<file path="config.mk">
export PLATFORM = asap7
export DESIGN_NAME = hazard_scoreboard
export DESIGN_NICKNAME = d
export VERILOG_FILES = /design/src/rtl/hazard_pkg.sv /design/src/rtl/hs_lookup.sv /design/src/rtl/hazard_scoreboard.sv
export SDC_FILE = /design/constraint.sdc
export NUM_CORES = 1
export LEC_CHECK = 0
export ABC_CLOCK_PERIOD_IN_PS = 315
export BUFFER_PORTS_ARGS = -buffer_cell BUFx2_ASAP7_75t_R
export CORE_MARGIN = 2
export CORE_UTILIZATION = 55
export CORNER = BC
export DETAILED_ROUTE_END_ITERATION = 7
export PLACE_DENSITY = 0.87
export SYNTH_ARGS = -nofsm -noshare
export SYNTH_HDL_FRONTEND = slang
export SYNTH_HIERARCHICAL = 1
export SYNTH_MINIMUM_KEEP_SIZE = 0
export SYNTH_SLANG_ARGS = --single-unit
export TNS_END_PERCENT = 100
</file>
<file path="constraint.sdc">
# times in ps, capacitances in fF
create_clock -name clk -period 315 [get_ports clk]
set_clock_uncertainty 20 [all_clocks]
set_input_delay 31.5 -clock clk [delete_from_list [all_inputs] [get_ports clk]]
set_output_delay 31.5 -clock clk [all_outputs]
set_load 2 [all_outputs]
</file>
<file path="src/rtl/hazard_pkg.sv">
`default_nettype none
// +----------------------------------------------------------------------+
// | hazard_pkg                                                           |
// | Shared types and helpers for the hazard/forwarding scoreboard:       |
// |   entry_flags_t - per-entry status bits (valid, dvalid)              |
// |   tnew_width()  - width of tnew/tuse fields for a given depth        |
// |   idx_width()   - width of an entry index for a given depth          |
// |   REG_ZERO      - hardwired-zero register, never tracked or matched  |
// | Revision: 1.0 - initial release                                      |
// +----------------------------------------------------------------------+
package hazard_pkg;

  localparam int REG_ZERO = 0;

  // Status bits of one in-flight write. The destination, tnew and data
  // fields are parametrised per instance and live alongside these.
  typedef struct packed {
    logic valid;   // entry holds a real register write
    logic dvalid;  // result has been captured into the entry
  } entry_flags_t;

  // Enough bits to count 0..depth cycles.
  function automatic int tnew_width(input int depth);
    return $clog2(depth + 1);
  endfunction

  // Entry index width, never zero.
  function automatic int idx_width(input int depth);
    return (depth > 1) ? $clog2(depth) : 1;
  endfunction

endpackage : hazard_pkg
`default_nettype wire

</file>
<file path="src/rtl/hs_lookup.sv">
`default_nettype none
// +----------------------------------------------------------------------+
// | hs_lookup                                                            |
// | Priority match of one decode read port against all tracked entries.  |
// | The youngest (lowest index) valid entry with a matching destination  |
// | wins; register 0 never matches.                                      |
// | Ports:                                                               |
// |   ent_valid/ent_dvalid/ent_addr/ent_tnew/ent_data - entry state      |
// |   res_valid/res_data - per-stage results presented this cycle        |
// |   rd_addr/rd_tuse    - source register and its consumption time      |
// |   hit/idx/data/need_stall - match result for this port               |
// | Revision: 1.0 - initial release                                      |
// +----------------------------------------------------------------------+
module hs_lookup
  import hazard_pkg::*;
#(
  parameter int DATA_W = 32,
  parameter int ADDR_W = 5,
  parameter int DEPTH  = 3,
  parameter int TNEW_W = tnew_width(DEPTH),
  parameter int IDX_W  = idx_width(DEPTH)
) (
  input  logic [DEPTH-1:0]        ent_valid,
  input  logic [DEPTH-1:0]        ent_dvalid,
  input  logic [DEPTH*ADDR_W-1:0] ent_addr,
  input  logic [DEPTH*TNEW_W-1:0] ent_tnew,
  input  logic [DEPTH*DATA_W-1:0] ent_data,
  input  logic [DEPTH-1:0]        res_valid,
  input  logic [DEPTH*DATA_W-1:0] res_data,
  input  logic [ADDR_W-1:0]       rd_addr,
  input  logic [TNEW_W-1:0]       rd_tuse,
  output logic                    hit,
  output logic [IDX_W-1:0]        idx,
  output logic [DATA_W-1:0]       data,
  output logic                    need_stall
);

  // Scan oldest to youngest so the youngest match overwrites older ones.
  always_comb begin
    hit        = 1'b0;
    idx        = '0;
    data       = '0;
    need_stall = 1'b0;
    for (int k = DEPTH - 1; k >= 0; k--) begin
      if (ent_valid[k] &&
          (ent_addr[k*ADDR_W +: ADDR_W] == rd_addr) &&
          (rd_addr != ADDR_W'(REG_ZERO))) begin
        hit  = 1'b1;
        idx  = IDX_W'(k);
        // Stored data first; otherwise bypass the result the stage is
        // producing right now; otherwise nothing is available yet.
        if (ent_dvalid[k])
          data = ent_data[k*DATA_W +: DATA_W];
        else if (res_valid[k])
          data = res_data[k*DATA_W +: DATA_W];
        else
          data = '0;
        need_stall = (ent_tnew[k*TNEW_W +: TNEW_W] > rd_tuse);
      end
    end
  end

endmodule : hs_lookup
`default_nettype wire

</file>
<file path="src/rtl/hazard_scoreboard.sv">
`default_nettype none
// +----------------------------------------------------------------------+
// | hazard_scoreboard                                                    |
// | Tracks in-flight register writes from E to W as a shifting record    |
// | and resolves NRD decode read ports to forwarded data or a stall.     |
// | Ports:                                                               |
// |   clk, rst_n (async, active-low)                                     |
// |   iss_valid/iss_we/iss_addr/iss_tnew - instruction issuing into E    |
// |   res_valid/res_data - per-stage results, slice k for stage k        |
// |   rd_addr/rd_tuse    - decode source registers, slice i for port i   |
// |   fwd_hit/fwd_data   - per-port forwarding result                    |
// |   stall              - hold F/D, bubble into E                       |
// |   stall_cnt          - stall-cycle counter                           |
// | Build option: define HAZARD_STATS_EN to enable the stall counter;    |
// | otherwise stall_cnt is tied to zero.                                 |
// | Revision: 1.0 - initial release                                      |
// +----------------------------------------------------------------------+
module hazard_scoreboard
  import hazard_pkg::*;
#(
  parameter int DATA_W = 32,
  parameter int ADDR_W = 5,
  parameter int DEPTH  = 3,
  parameter int NRD    = 2,
  parameter int TNEW_W = tnew_width(DEPTH)
) (
  input  logic                    clk,
  input  logic                    rst_n,
  input  logic                    iss_valid,
  input  logic                    iss_we,
  input  logic [ADDR_W-1:0]       iss_addr,
  input  logic [TNEW_W-1:0]       iss_tnew,
  input  logic [DEPTH-1:0]        res_valid,
  input  logic [DEPTH*DATA_W-1:0] res_data,
  input  logic [NRD*ADDR_W-1:0]   rd_addr,
  input  logic [NRD*TNEW_W-1:0]   rd_tuse,
  output logic [NRD-1:0]          fwd_hit,
  output logic [NRD*DATA_W-1:0]   fwd_data,
  output logic                    stall,
  output logic [31:0]             stall_cnt
);

  localparam int IDX_W = idx_width(DEPTH);

  entry_flags_t [DEPTH-1:0] flags_q;
  logic [DEPTH*ADDR_W-1:0]  addr_q;
  logic [DEPTH*TNEW_W-1:0]  tnew_q;
  logic [DEPTH*DATA_W-1:0]  data_q;

  logic [DEPTH-1:0] ent_valid;
  logic [DEPTH-1:0] ent_dvalid;
  logic [NRD-1:0]   need_stall;
  logic [NRD-1:0]   proto_err;

  always_comb begin
    ent_valid  = '0;
    ent_dvalid = '0;
    for (int k = 0; k < DEPTH; k++) begin
      ent_valid[k]  = flags_q[k].valid;
      ent_dvalid[k] = flags_q[k].dvalid;
    end
  end

  // Record shifts every cycle; a stalled decode inserts a bubble at E.
  always_ff @(posedge clk or negedge rst_n) begin
    if (!rst_n) begin
      flags_q <= '0;
      addr_q  <= '0;
      tnew_q  <= '0;
      data_q  <= '0;
    end else begin
      flags_q[0].valid  <= iss_valid & iss_we & ~stall &
                           (iss_addr != ADDR_W'(REG_ZERO));
      flags_q[0].dvalid <= 1'b0;
      addr_q[0 +: ADDR_W] <= iss_addr;
      tnew_q[0 +: TNEW_W] <= iss_tnew;
      data_q[0 +: DATA_W] <= '0;
      for (int k = 0; k < DEPTH - 1; k++) begin
        flags_q[k+1].valid  <= flags_q[k].valid;
        flags_q[k+1].dvalid <= flags_q[k].dvalid | res_valid[k];
        addr_q[(k+1)*ADDR_W +: ADDR_W] <= addr_q[k*ADDR_W +: ADDR_W];
        tnew_q[(k+1)*TNEW_W +: TNEW_W] <=
          (tnew_q[k*TNEW_W +: TNEW_W] == '0) ? '0
                                             : tnew_q[k*TNEW_W +: TNEW_W] - 1'b1;
        data_q[(k+1)*DATA_W +: DATA_W] <=
          res_valid[k] ? res_data[k*DATA_W +: DATA_W]
                       : data_q[k*DATA_W +: DATA_W];
      end
    end
  end

  generate
    for (genvar i = 0; i < NRD; i++) begin : g_port
      logic [IDX_W-1:0]  port_idx;
      logic [TNEW_W-1:0] sel_tnew;

      hs_lookup #(
        .DATA_W (DATA_W),
        .ADDR_W (ADDR_W),
        .DEPTH  (DEPTH),
        .TNEW_W (TNEW_W),
        .IDX_W  (IDX_W)
      ) u_lookup (
        .ent_valid  (ent_valid),
        .ent_dvalid (ent_dvalid),
        .ent_addr   (addr_q),
        .ent_tnew   (tnew_q),
        .ent_data   (data_q),
        .res_valid  (res_valid),
        .res_data   (res_data),
        .rd_addr    (rd_addr[i*ADDR_W +: ADDR_W]),
        .rd_tuse    (rd_tuse[i*TNEW_W +: TNEW_W]),
        .hit        (fwd_hit[i]),
        .idx        (port_idx),
        .data       (fwd_data[i*DATA_W +: DATA_W]),
        .need_stall (need_stall[i])
      );

      // A producer that claims its result is ready (tnew==0) must either
      // have delivered it or be presenting it this cycle.
      assign sel_tnew     = tnew_q[int'(port_idx)*TNEW_W +: TNEW_W];
      assign proto_err[i] = fwd_hit[i] & (sel_tnew == '0) &
                            ~ent_dvalid[port_idx] & ~res_valid[port_idx];

      a_producer_ready : assert property (
        @(posedge clk) disable iff (!rst_n) !proto_err[i]);
    end
  endgenerate

  assign stall = |need_stall;

`ifdef HAZARD_STATS_EN
  logic [31:0] stall_cnt_q;

  always_ff @(posedge clk or negedge rst_n) begin
    if (!rst_n)
      stall_cnt_q <= '0;
    else if (stall && (stall_cnt_q != 32'hFFFF_FFFF))
      stall_cnt_q <= stall_cnt_q + 32'd1;
  end

  assign stall_cnt = stall_cnt_q;
`else
  assign stall_cnt = '0;
`endif

endmodule : hazard_scoreboard
`default_nettype wire

</file>
==> impl_metrics.json <==
{
  "status": "finished with violations",
  "violations": "negative setup slack",
  "diodes": 0,
  "end_kind": "output pin",
  "die_area_um2": 338.9,
  "start_kind": "flop",
  "globalRoutem3Util": 0.2609,
  "p_leak_uw": 0.08616,
  "finalMaxSlewViolations": 0,
  "start_util": 0.5684,
  "hold_end": "data_q[62]",
  "wire_per_inst_um": 2.371,
  "place_ws_ps": 39.68,
  "worstPathRequired_ps": 264,
  "clkTransAtPathRegs_ps": 22,
  "hold_depth": 3,
  "yosys_warnings": 34,
  "via_per_inst": 7.286,
  "dr_total_vias": 11230,
  "syn_to_final_growth_pct": 34.11,
  "clock.fmax_mhz": 3167,
  "rsz0062_at_grt": "yes",
  "drive_gt1_frac": 0.4621,
  "ant_nets": 0,
  "first_pass_iters": 5,
  "routed_wl_um": 3654,
  "worstMarginPinSlew_ps": 135.1,
  "min-delay-start": "res_valid[0]",
  "gp_congestion": 0.5815,
  "r2r-start": "addr_q[1]",
  "io_pins": 223,
  "nets": 1557,
  "hold_ws_ps": 1.549,
  "clock_latency_ps": 49,
  "grt_use_m2": 0.2466,
  "irDropWorstVdd_mv": 3.673,
  "cts_root_buf": "BUFx4",
  "drc": 0,
  "finalSetupViolCount": 4,
  "dpl.hpwl_um": 2403,
  "hold_violations": 0,
  "path_class": "reg -> out",
  "timing.reg2reg.worst_path_depth": 9,
  "place_area_um2": 131.2,
  "track_usage": 0.1211,
  "power_uw": 1039,
  "htreeDepth": 3,
  "cts_inserted_buffers": 9,
  "cts_tree": "built",
  "rows": 52,
  "overflow": 0,
  "busiest_layer": "M3",
  "n_fill_cell": 997,
  "grt_pass1_wl_um": 5328,
  "grt_max_degree": 65,
  "grt_pass1_vias": 10250,
  "r2r_slack_ps": 62,
  "fin_tns_setup_ps": -1.890,
  "crit_fanout": 4,
  "drtIter0Drc": 305,
  "synth_area_um2": 114.2,
  "gr-usage-m4": 0.04087,
  "worst_hold_path_type": "in -> reg",
  "die-height_um": 18.41,
  "core_um2": 200.9,
  "io_buffers": 190,
  "avgSynthCellArea_um2": 0.1273,
  "clockBufferDepth": 2,
  "relSlewSlack": 0.5777,
  "r2r-end": "ent_valid[0]",
  "crit_arrival_ps": 264,
  "syn_inst": 897,
  "min_period_ps": 315.7,
  "fin_crit_sh": 1.002,
  "cts_sinks": 90,
  "worst_slack_ps": -0.7370,
  "final_area_um2": 153.2,
  "p_per_area_nw_per_um2": 6784,
  "die_width_um": 18.41,
  "cap_violations": 0
}
through the flow:
step,instances,util
floorplan,1093,-
global placement,1292,0.6530
detailed placement,1292,0.6530
CTS,1518,0.7433
global route,1541,0.7623
finish,1541,0.7623
layout make-up:
cell class | instances | area, um2 | share of cell area
inverter | 118 | 5.424 | 0.03541
multi-input combinational | 579 | 65.83 | 0.4298
sequential | 90 | 34.12 | 0.2228
clock buffer | 15 | 2.085 | 0.01361
timing repair buffer | 437 | 34.02 | 0.2221
tap | 104 | 3.033 | 0.01980
tie | 198 | 8.661 | 0.05654
worst max-delay path by stage:
stage / from / endpoint / slack (ps) / cells past startpoint
after detailed placement: rd_addr[1] / stall / 40 / 9
after CTS: addr_q[14] / stall / -3 / 10
final: addr_q[9] / fwd_data[30] / -0.7 / 8
after floorplan: addr_q[13] / stall / 80 / 8
after global placement: rd_addr[1] / stall / 42 / 9
after global routing: addr_q[9] / fwd_data[13] / -9 / 9
cell usage in the layout (no fill, tap or decap), types with 9 or more instances in the layout:
| cell type | instances |
|---|---|
| XNOR2x2 | 14 |
| INVx1 | 103 |
| OA21x2 | 93 |
| BUFx3 | 46 |
| BUFx4 | 9 |
| AO221x1 | 64 |
| TIELOx1 | 108 |
| TIEHIx1 | 90 |
| DFFASRHQNx1 | 90 |
| INVx2 | 14 |
| BUFx2 | 369 |
| AND2x2 | 47 |
| AO22x1 | 124 |
| NAND2x1 | 32 |
| AO21x1 | 71 |
| AND3x1 | 70 |
| BUFx6f | 18 |
critical path: stages, from the launching register on:
cell and delay (ps):
DFFASRHQNx1 46, INVx2 11, XOR2x2 22, AO221x1 22, OR4x2 37, BUFx6f 17, OA211x2 27, OA22x2 18
BUFx3 14
routing by layer:
metal | up-vias | wire length, um
M1 | 4085 | -
M2 | 5788 | 1040
M3 | 1152 | 1785
M4 | 197 | 624
M5 | 4 | 200
M6 | 2 | 1
M7 | - | 2
report_power, final:
part           internal [uW]  switching [uW]  leakage (uW)  total, uW
Sequential               350            13.0        0.0103        363
Clock                    168             148       0.00175        316
Combinational            182             178        0.0741        360
sequential cells by signal, summed over array words and instances (netlist names):
name,flops
ent_dvalid,2
data_q,64
addr_q,15
tnew_q,6
ent_valid,3
timing repair:
item                       CTS  global route
hold buffers               209             9
setup endpoints to repair   64            65
cloned                       0             5
setup buffers                2             9
pin swaps                    3            16
hold endpoints to repair    95             9
gates resized for setup     19            75
Note: power is estimated with default switching activity, not from simulation.
